### src/rtl/cpumem_seq_if.sv
// rtl/cpumem_seq_if.sv - memory controller req/ack port bundle for cpumem_seq
interface cpumem_seq_if #(
    parameter int AW = 16
);
    logic          mem_req;
    logic [AW-1:0] mem_addr;
    logic [7:0]    mem_wdata;
    logic          mem_we;
    logic          mem_ack;
    logic [7:0]    mem_rdata;

    modport master (
        output mem_req, mem_addr, mem_wdata, mem_we,
        input  mem_ack, mem_rdata
    );

    modport slave (
        input  mem_req, mem_addr, mem_wdata, mem_we,
        output mem_ack, mem_rdata
    );
endinterface

### src/rtl/cpumem_seq.sv
// rtl/cpumem_seq.sv - one CPU bus access per cputick, completion reported on memdone
// Optional request abort after TIMEOUT busy cycles when CPUMEM_TIMEOUT_EN is defined.
module cpumem_seq #(
    parameter int AW      = 16,
    parameter int TIMEOUT = 255
) (
    input  logic          clk,
    input  logic          rst_n,
    input  logic          cputick,
    input  logic [AW-1:0] cpu_addr,
    input  logic [7:0]    cpu_wdata,
    input  logic          cpu_we,
    output logic [7:0]    cpu_rdata,
    output logic          memdone,
    cpumem_seq_if.master  mem,
    output logic          err_overlap,
    output logic          err_timeout
);
    typedef enum logic {IDLE, BUSY} state_t;

    if (TIMEOUT < 1) begin : g_bad_timeout
        $error("cpumem_seq: TIMEOUT must be at least 1");
    end

    state_t        state_q, state_d;
    logic          req_q, req_d;
    logic [AW-1:0] addr_q, addr_d;
    logic [7:0]    wdata_q, wdata_d;
    logic          we_q, we_d;
    logic [7:0]    rdata_q, rdata_d;
    logic          done_q, done_d;
    logic          ovl_q, ovl_d;
    logic          tmo_q, tmo_d;

`ifdef CPUMEM_TIMEOUT_EN
    localparam int CW = ($clog2(TIMEOUT + 1) > 8) ? $clog2(TIMEOUT + 1) : 8;
    localparam logic [CW-1:0] CNT_LAST = CW'(TIMEOUT - 1);
    logic [CW-1:0] cnt_q, cnt_d;
    // Last value seen on the data bus; returned to the CPU when a read is aborted.
    logic [7:0]    latch_q, latch_d;
`endif

    always_comb begin
        state_d = state_q;
        req_d   = req_q;
        addr_d  = addr_q;
        wdata_d = wdata_q;
        we_d    = we_q;
        rdata_d = rdata_q;
        done_d  = done_q;
        ovl_d   = ovl_q;
        tmo_d   = 1'b0;
`ifdef CPUMEM_TIMEOUT_EN
        cnt_d   = cnt_q;
        latch_d = latch_q;
`endif
        case (state_q)
            IDLE: begin
                if (cputick) begin
                    addr_d  = cpu_addr;
                    wdata_d = cpu_wdata;
                    we_d    = cpu_we;
                    req_d   = 1'b1;
                    done_d  = 1'b0;
                    state_d = BUSY;
`ifdef CPUMEM_TIMEOUT_EN
                    cnt_d   = '0;
`endif
                end
            end
            BUSY: begin
                if (cputick) ovl_d = 1'b1;
                if (mem_ack_in()) begin
                    req_d   = 1'b0;
                    done_d  = 1'b1;
                    state_d = IDLE;
                    if (!we_q) rdata_d = mem.mem_rdata;
`ifdef CPUMEM_TIMEOUT_EN
                    latch_d = we_q ? wdata_q : mem.mem_rdata;
                end else if (cnt_q == CNT_LAST) begin
                    req_d   = 1'b0;
                    done_d  = 1'b1;
                    state_d = IDLE;
                    tmo_d   = 1'b1;
                    if (!we_q) rdata_d = latch_q;
                end else begin
                    cnt_d   = cnt_q + 1'b1;
`endif
                end
            end
            default: state_d = IDLE;
        endcase
    end

    function automatic logic mem_ack_in();
        return mem.mem_ack;
    endfunction

    always_ff @(posedge clk or negedge rst_n) begin
        if (!rst_n) begin
            state_q <= IDLE;
            req_q   <= 1'b0;
            addr_q  <= '0;
            wdata_q <= 8'h00;
            we_q    <= 1'b0;
            rdata_q <= 8'h00;
            done_q  <= 1'b1;
            ovl_q   <= 1'b0;
            tmo_q   <= 1'b0;
        end else begin
            state_q <= state_d;
            req_q   <= req_d;
            addr_q  <= addr_d;
            wdata_q <= wdata_d;
            we_q    <= we_d;
            rdata_q <= rdata_d;
            done_q  <= done_d;
            ovl_q   <= ovl_d;
            tmo_q   <= tmo_d;
        end
    end

`ifdef CPUMEM_TIMEOUT_EN
    always_ff @(posedge clk or negedge rst_n) begin
        if (!rst_n) begin
            cnt_q   <= '0;
            latch_q <= 8'h00;
        end else begin
            cnt_q   <= cnt_d;
            latch_q <= latch_d;
        end
    end
`endif

    assign mem.mem_req   = req_q;
    assign mem.mem_addr  = addr_q;
    assign mem.mem_wdata = wdata_q;
    assign mem.mem_we    = we_q;
    assign cpu_rdata     = rdata_q;
    assign memdone       = done_q;
    assign err_overlap   = ovl_q;
    assign err_timeout   = tmo_q;
endmodule

### src/flat_wrapper.sv
// flat-port wrapper written by rule: the top's interface ports become plain ports
module cpumem_seq_flat 
#(
    parameter int AW      = 16,
    parameter int TIMEOUT = 255
)
  (clk, rst_n, cputick, cpu_addr, cpu_wdata, cpu_we, cpu_rdata, memdone, err_overlap, err_timeout, mem_mem_req, mem_mem_addr, mem_mem_wdata, mem_mem_we, mem_mem_ack, mem_mem_rdata);
  cpumem_seq_if #(.AW(AW)) mem_i ();
  input  logic clk;
  input  logic rst_n;
  input  logic cputick;
  input  logic [AW-1:0] cpu_addr;
  input  logic [7:0] cpu_wdata;
  input  logic cpu_we;
  output logic [7:0] cpu_rdata;
  output logic memdone;
  output logic err_overlap;
  output logic err_timeout;
  output wire logic [$bits(mem_i.mem_req)-1:0] mem_mem_req;
  output wire logic [$bits(mem_i.mem_addr)-1:0] mem_mem_addr;
  output wire logic [$bits(mem_i.mem_wdata)-1:0] mem_mem_wdata;
  output wire logic [$bits(mem_i.mem_we)-1:0] mem_mem_we;
  input wire logic [$bits(mem_i.mem_ack)-1:0] mem_mem_ack;
  input wire logic [$bits(mem_i.mem_rdata)-1:0] mem_mem_rdata;
  assign mem_mem_req = mem_i.mem_req;
  assign mem_mem_addr = mem_i.mem_addr;
  assign mem_mem_wdata = mem_i.mem_wdata;
  assign mem_mem_we = mem_i.mem_we;
  assign mem_i.mem_ack = mem_mem_ack;
  assign mem_i.mem_rdata = mem_mem_rdata;
  cpumem_seq #(.AW(AW), .TIMEOUT(TIMEOUT)) u_core (.clk(clk), .rst_n(rst_n), .cputick(cputick), .cpu_addr(cpu_addr), .cpu_wdata(cpu_wdata), .cpu_we(cpu_we), .cpu_rdata(cpu_rdata), .memdone(memdone), .mem(mem_i), .err_overlap(err_overlap), .err_timeout(err_timeout));
endmodule
### config.mk
export PLATFORM = ihp-sg13g2
export DESIGN_NAME = cpumem_seq_flat
export DESIGN_NICKNAME = d
export VERILOG_FILES = /design/src/rtl/cpumem_seq_if.sv /design/src/rtl/cpumem_seq.sv /design/src/flat_wrapper.sv
export SDC_FILE = /design/constraint.sdc
export NUM_CORES = 1
export LEC_CHECK = 0
export BUFFER_PORTS_ARGS = -buffer_cell sg13g2_buf_2
export CORE_UTILIZATION = 44
export CTS_CLUSTER_DIAMETER = 50
export DETAILED_ROUTE_END_ITERATION = 10
export PLACE_DENSITY = 0.76
export SLEW_MARGIN = 20
export SYNTH_ARGS = -nofsm -noshare
export SYNTH_HDL_FRONTEND = slang
export SYNTH_SLANG_ARGS = --single-unit
### constraint.sdc
create_clock -name clk -period 1.9 [get_ports clk]
set_input_delay 0.38 -clock clk [delete_from_list [all_inputs] [get_ports clk]]
set_output_delay 0.38 -clock clk [all_outputs]
set_load 0.01 [all_outputs]
==> results of run 1 <==
[cell families (layout without fill, tap and decap cells)]
logic type / after synthesis / count (layout) / share of synthesized area [%]
AOI/OAI and AO/OA: 4 / 4 / 1.63
DFF: 37 / 37 / 67.9
and+or+nand+nor: 6 / 6 / 2.11
buffers and inverters: 6 / 94 / 5.30
other: 1 / 1 / 0.272
muxes: 33 / 33 / 22.8
[per-layer routing]
| layer | global-route usage [%] | routed length, um | vias up |
|---|---|---|---|
| Metal5 | 0 | 0 | - |
| Metal4 | 0 | 21 | 0 |
| Metal3 | 9.70 | 2470 | 4 |
| Metal2 | 11.8 | 2340 | 394 |
| Metal1 | - | - | 510 |
[synthesized netlist by cell type]
library cell / count
a21o_1: 2
a21oi_1: 1
buf_1: 1
buf_16: 2
buf_4: 1
buf_8: 1
dfrbpq_1: 37
inv_1: 1
mux2_1: 27
mux2_2: 6
nand2_1: 1
nand2b_1: 1
nand3b_1: 1
nor2_1: 2
nor2b_2: 1
o21ai_1: 1
tielo: 1
[cells in the final DEF, fill, tap and decap left out, types with 2 or more instances in the layout]
cell / n
inv_1: 4
a21o_1: 2
buf_2: 72
buf_4: 9
buf_1: 9
nor2_1: 2
dfrbpq_1: 37
mux2_2: 6
mux2_1: 27
[sequential cells by signal, indices dropped and copies added (netlist names)]
name                  flops
u_core.state_q            1
u_core.err_overlap        1
u_core.mem.mem_wdata      8
u_core.cpu_rdata          8
u_core.mem.mem_addr      16
u_core.mem.mem_req        1
u_core.mem.mem_we         1
u_core.memdone            1
[worst max-delay path by stage]
stage               startpoint                      to  depth (start not counted)
floorplan              cputick  u_core.mem.mem_addr[0]                          4
global placement       cputick  u_core.mem.mem_addr[3]                          5
detailed placement     cputick  u_core.mem.mem_addr[9]                          5
CTS                    cputick  u_core.mem.mem_addr[9]                          5
global route           cputick  u_core.mem.mem_addr[1]                          5
finish                 cputick  u_core.mem.mem_addr[9]                          5
[report_power, final]
| group | switching [uW] | internal, uW | total [uW] |
|---|---|---|---|
| registers | 71.3 | 1330 | 1400 |
| logic | 166 | 256 | 422 |
| clock network | 164 | 178 | 342 |
[metrics by stage]
stage | cell area (um^2) | utilization (%) | cells | hold slack [ns]
floorplan | 2670 | - | 87 | 0.291
global placement | 3250 | 55.7 | 163 | 0.271
detailed placement | 3250 | 55.7 | 163 | 0.291
CTS | 3400 | 58.2 | 175 | 0.304
global route | 3400 | 58.2 | 175 | 0.310
finish | 3400 | 58.2 | 175 | 0.300
[layout make-up]
| class | count | area (um^2) |
|---|---|---|
| Tie cell | 1 | 7.26 |
| Clock buffer | 9 | 131 |
| Fill cell | 317 | 2440 |
| Inverter | 1 | 5.44 |
| Sequential cell | 37 | 1810 |
| Clock inverter | 3 | 16.3 |
| Timing Repair Buffer | 81 | 719 |
| Multi-Input combinational cell | 43 | 709 |
==> run_results.csv, run 1 <==
group,metric,value,unit
status,run_status,"complete, no violations",
clock_tree,cts_resized,0,
die,die_w,113,um
global_routing,grt_max_degree,9,
clock_tree,h-tree-depth,3,
global_routing,grt_pass1_wl,6980,um
drt,drt_iter0_markers,29,
layout,fin_nets,211,
critical_path,ff2ff_setup_slack,0.81,ns
layout,antenna_cells,0,
drt,avgRoutedWirePerCell,27.6,um
logic_synthesis,netlist_area,2670,um^2
place,place_congestion,0.555,
clock_tree,clk_path_buf_depth,2,
timing,skew,0.00279,ns
die,rows,20,
logic_synthesis,netlist.area_leader.share,67.9,%
clock_tree,cts_post_setup_buffers_inserted,0,
clock_tree,clkTransAtPathRegs,0.04,ns
critical_path,cp-start-kind,"input pin",
die,tap_cells,0,
logic_synthesis,ys_seq_area_share,67.9,%
timing,max_freq,885,MHz
drt,wirelength,4830,um
critical_path,r2r_start,"u_core.state_q",
global_routing,grt-ovfl-total,0,
timing,fin_ws,0.770,ns
layout,area_growth,27.3,%
die,die_h,113,um
logic_synthesis,synth_cell_types,17,
pwr,power.leakage,0.173,uW
die,io_pins,74,
critical_path,end_kind,"flip-flop",
timing,rsz0062_at_grt,"no",
worst_hold_path,hp-class,"reg -> reg",
pwr,vdd_drop_max,2.17,mV
global_routing,grt_pass1_vias,1025,
timing,max_slew_margin,83.2,%
timing,drv_slew,0,
timing,finalHoldViolCount,0,
logic_synthesis,syn_area_per_cell,30.7,um^2
pwr,finalPower,2160,uW
timing,fin_setup_tns,0,ns
drt,detail-route-antenna-nets,0,
timing,min_period,1.13,ns
logic_synthesis,synthTopCellsByArea,"dfrbpq_1, mux2_1, mux2_2",
worst_hold_path,worstHoldEndpoint,"u_core.err_overlap",
place,hpwlAfterDp,3950,um
critical_path,critPathRequiredTime,2.00,ns
clock_tree,root_buffer,"buf_4",
timing,fin_crit_sh,59.5,%
die,start_util,45.7,%
logic_synthesis,netlist_instances,87,
die,core,5840,um^2
global_routing,antenna_found_initial,0,
logic_synthesis,synth_nets,124,
logic_synthesis,yosys.area.top_type,"dfrbpq_1",
die,dieArea,12700,um^2
critical_path,crit_fanout,8,
critical_path,crit_buf_inv,3,
critical_path,crit_top_cell,"buf_1",
worst_hold_path,hold_depth,1,
critical_path,critPathMaxStageDelay,0.24,ns
drt,vias,908,
clock_tree,insertion_delay,0.22,ns
clock_tree,cts.sinks,37,
drt,vias_per_cell,5.19,
place,numPortBuffers,72,
clock_tree,tritoncts,"done",
clock_tree,postCtsHoldBufs,0,
pwr,power.density,636,nW/um^2
clock_tree,numCtsBuffers,9,
worst_hold_path,hold_path_startpoint,"u_core.err_overlap",
timing,worst_pin_slew,0.421,ns
layout,drive_gt1_share,50.3,%
critical_path,crit_family,"buffers and inverters",
timing,setup_viol,0,
flow_run,cap_violations,0,
critical_path,cp_data_arrival_time,1.23,ns
drt,drtPass1Iterations,4,
place,place_ws,0.533,ns
global_routing,grt_usage,5.33,%
critical_path,criticalPathCategory,"in -> reg",
critical_path,cp_slowest_cell,"buf_1",
drt,drc,0,
critical_path,reg2regPathDepth,4,
critical_path,path_cells,"buf_2 -> nor2b_2 -> buf_1 -> buf_1 -> mux2_1",
logic_synthesis,yosys_register_bits,37,
logic_synthesis,yosysWarningCount,1,
critical_path,r2r_end,"u_core.mem.mem_addr[9]",
timing,drv_fanout,0,
(Power assumes the default switching activity.)
==> run 2: changes to the inputs <==
CORE_UTILIZATION = 42   (was 44)
clock period = 0.93 ns   (was 1.9 ns; I/O delays follow)
==> run_results.csv, run 2 (synthesis results as in run 1) <==
group,metric,value,unit
place,numPortBuffers,72,
place,hpwlAfterDp,4430,um
timing,max_slew_margin,91.2,%
global_routing,grt_pass1_vias,1121,
timing,fin_crit_sh,89.0,%
critical_path,crit_family,"flip-flops",
worst_hold_path,worstHoldEndpoint,"u_core.state_q",
die,die_h,115,um
drt,wirelength,5390,um
critical_path,crit_fanout,7,
die,start_util,44.6,%
critical_path,cp_data_arrival_time,0.93,ns
status,run_status,"complete, no violations",
layout,drive_gt1_share,52.2,%
pwr,vdd_drop_max,15.0,mV
critical_path,path_cells,"nor2b_2 -> buf_8 -> buf_2 -> mux2_1",
layout,largest_register_ffs,16,
critical_path,critPathMaxStageDelay,0.23,ns
critical_path,r2r_start,"u_core.state_q",
global_routing,grt-ovfl-total,0,
layout,final_common_cell,"buf_2",
clock_tree,clk_path_buf_depth,2,
drt,drc,0,
pwr,power.density,1290,nW/um^2
worst_hold_path,hold_depth,2,
critical_path,ff2ff_setup_slack,0.10,ns
drt,detail-route-antenna-nets,0,
timing,worst_pin_slew,0.220,ns
die,io_pins,74,
clock_tree,insertion_delay,0.22,ns
clock_tree,numCtsBuffers,9,
die,dieArea,13200,um^2
layout,fin_nets,216,
clock_tree,h-tree-depth,3,
clock_tree,tritoncts,"done",
die,die_w,115,um
clock_tree,cts_resized,0,
drt,vias_per_cell,5.29,
timing,rsz0062_at_grt,"no",
clock_tree,clkTransAtPathRegs,0.04,ns
timing,max_freq,1210,MHz
layout,fin_area,3490,um^2
place,place_area,3340,um^2
critical_path,r2r_end,"u_core.mem.mem_addr[6]",
pwr,power.leakage,0.180,uW
pwr,finalPower,4490,uW
layout,antenna_cells,0,
drt,drt_iter0_markers,39,
worst_hold_path,hp-class,"in -> reg",
timing,setup_viol,0,
global_routing,grt_usage,6.04,%
die,core,5990,um^2
critical_path,cp-start-kind,"flip-flop",
timing,drv_slew,0,
timing,fin_setup_tns,0,ns
drt,vias,953,
critical_path,cp_slowest_cell,"dfrbpq_1",
timing,min_period,0.828,ns
place,place_congestion,0.560,
flow_run,cap_violations,0,
worst_hold_path,hold_path_startpoint,"mem_mem_ack",
die,rows,20,
clock_tree,cts_post_setup_buffers_inserted,0,
layout,area_growth,30.7,%
global_routing,grt_max_degree,9,
critical_path,reg2regPathDepth,4,
clock_tree,root_buffer,"buf_4",
die,tap_cells,0,
clock_tree,cts.sinks,37,
drt,avgRoutedWirePerCell,29.9,um
global_routing,antenna_found_initial,0,
timing,skew,0.00297,ns
drt,drtPass1Iterations,4,
layout,layout_common_cells,"buf_2, dfrbpq_1, mux2_1, buf_4, buf_1",
global_routing,grt_pass1_wl,8060,um
critical_path,crit_buf_inv,2,
timing,finalHoldViolCount,0,
critical_path,criticalPathCategory,"reg -> reg",
clock_tree,postCtsHoldBufs,0,
critical_path,end_kind,"flip-flop",
timing,drv_fanout,0,
critical_path,critPathRequiredTime,1.03,ns
[run 2: where the power goes]
part | internal (uW) | switching, uW | total (uW)
logic | 549 | 352 | 901
clock network | 364 | 354 | 718
registers | 2710 | 157 | 2870
total | 3630 | 864 | 4490
[run 2: layout make-up]
type / instances / area [um^2]
fill: 312 / 2500
sequential: 37 / 1810
timing repair buffer: 86 / 809
multi-input combinational: 43 / 709
clock buffer: 9 / 131
clock inverter: 3 / 16.3
tie: 1 / 7.26
inverter: 1 / 5.44
[run 2: per-stage QoR]
stage / util, % / setup WS (ns) / hold slack (ns) / std cells
after CTS: 58.3 / 0.105 / 0.119 / 180
after detailed placement: 55.8 / 0.0401 / 0.290 / 168
final: 58.3 / 0.102 / 0.133 / 180
after global routing: 58.3 / 0.0539 / 0.131 / 180
after global placement: 55.6 / 0.0700 / 0.272 / 166
after floorplan: - / 0.203 / 0.262 / 87
[run 2: worst max path at each step]
stage / from / end / slack (ns) / cells past startpoint
floorplan: cputick / u_core.mem.mem_addr[0] / 0.20 / 4
global placement: cputick / u_core.mem.mem_addr[7] / 0.07 / 5
detailed placement: cputick / u_core.mem.mem_addr[6] / 0.04 / 5
CTS: u_core.state_q / u_core.mem.mem_addr[6] / 0.10 / 4
global route: u_core.state_q / u_core.mem.mem_addr[6] / 0.05 / 4
finish: u_core.state_q / u_core.mem.mem_addr[6] / 0.10 / 4
[run 2: layer usage]
| layer | GRT usage, % | routed length, um | up-vias |
|---|---|---|---|
| Metal1 | - | - | 517 |
| Metal2 | 15.5 | 3030 | 430 |
| Metal3 | 9.35 | 2330 | 6 |
| Metal4 | 0 | 33 | 0 |
| Metal5 | 0 | 0 | - |
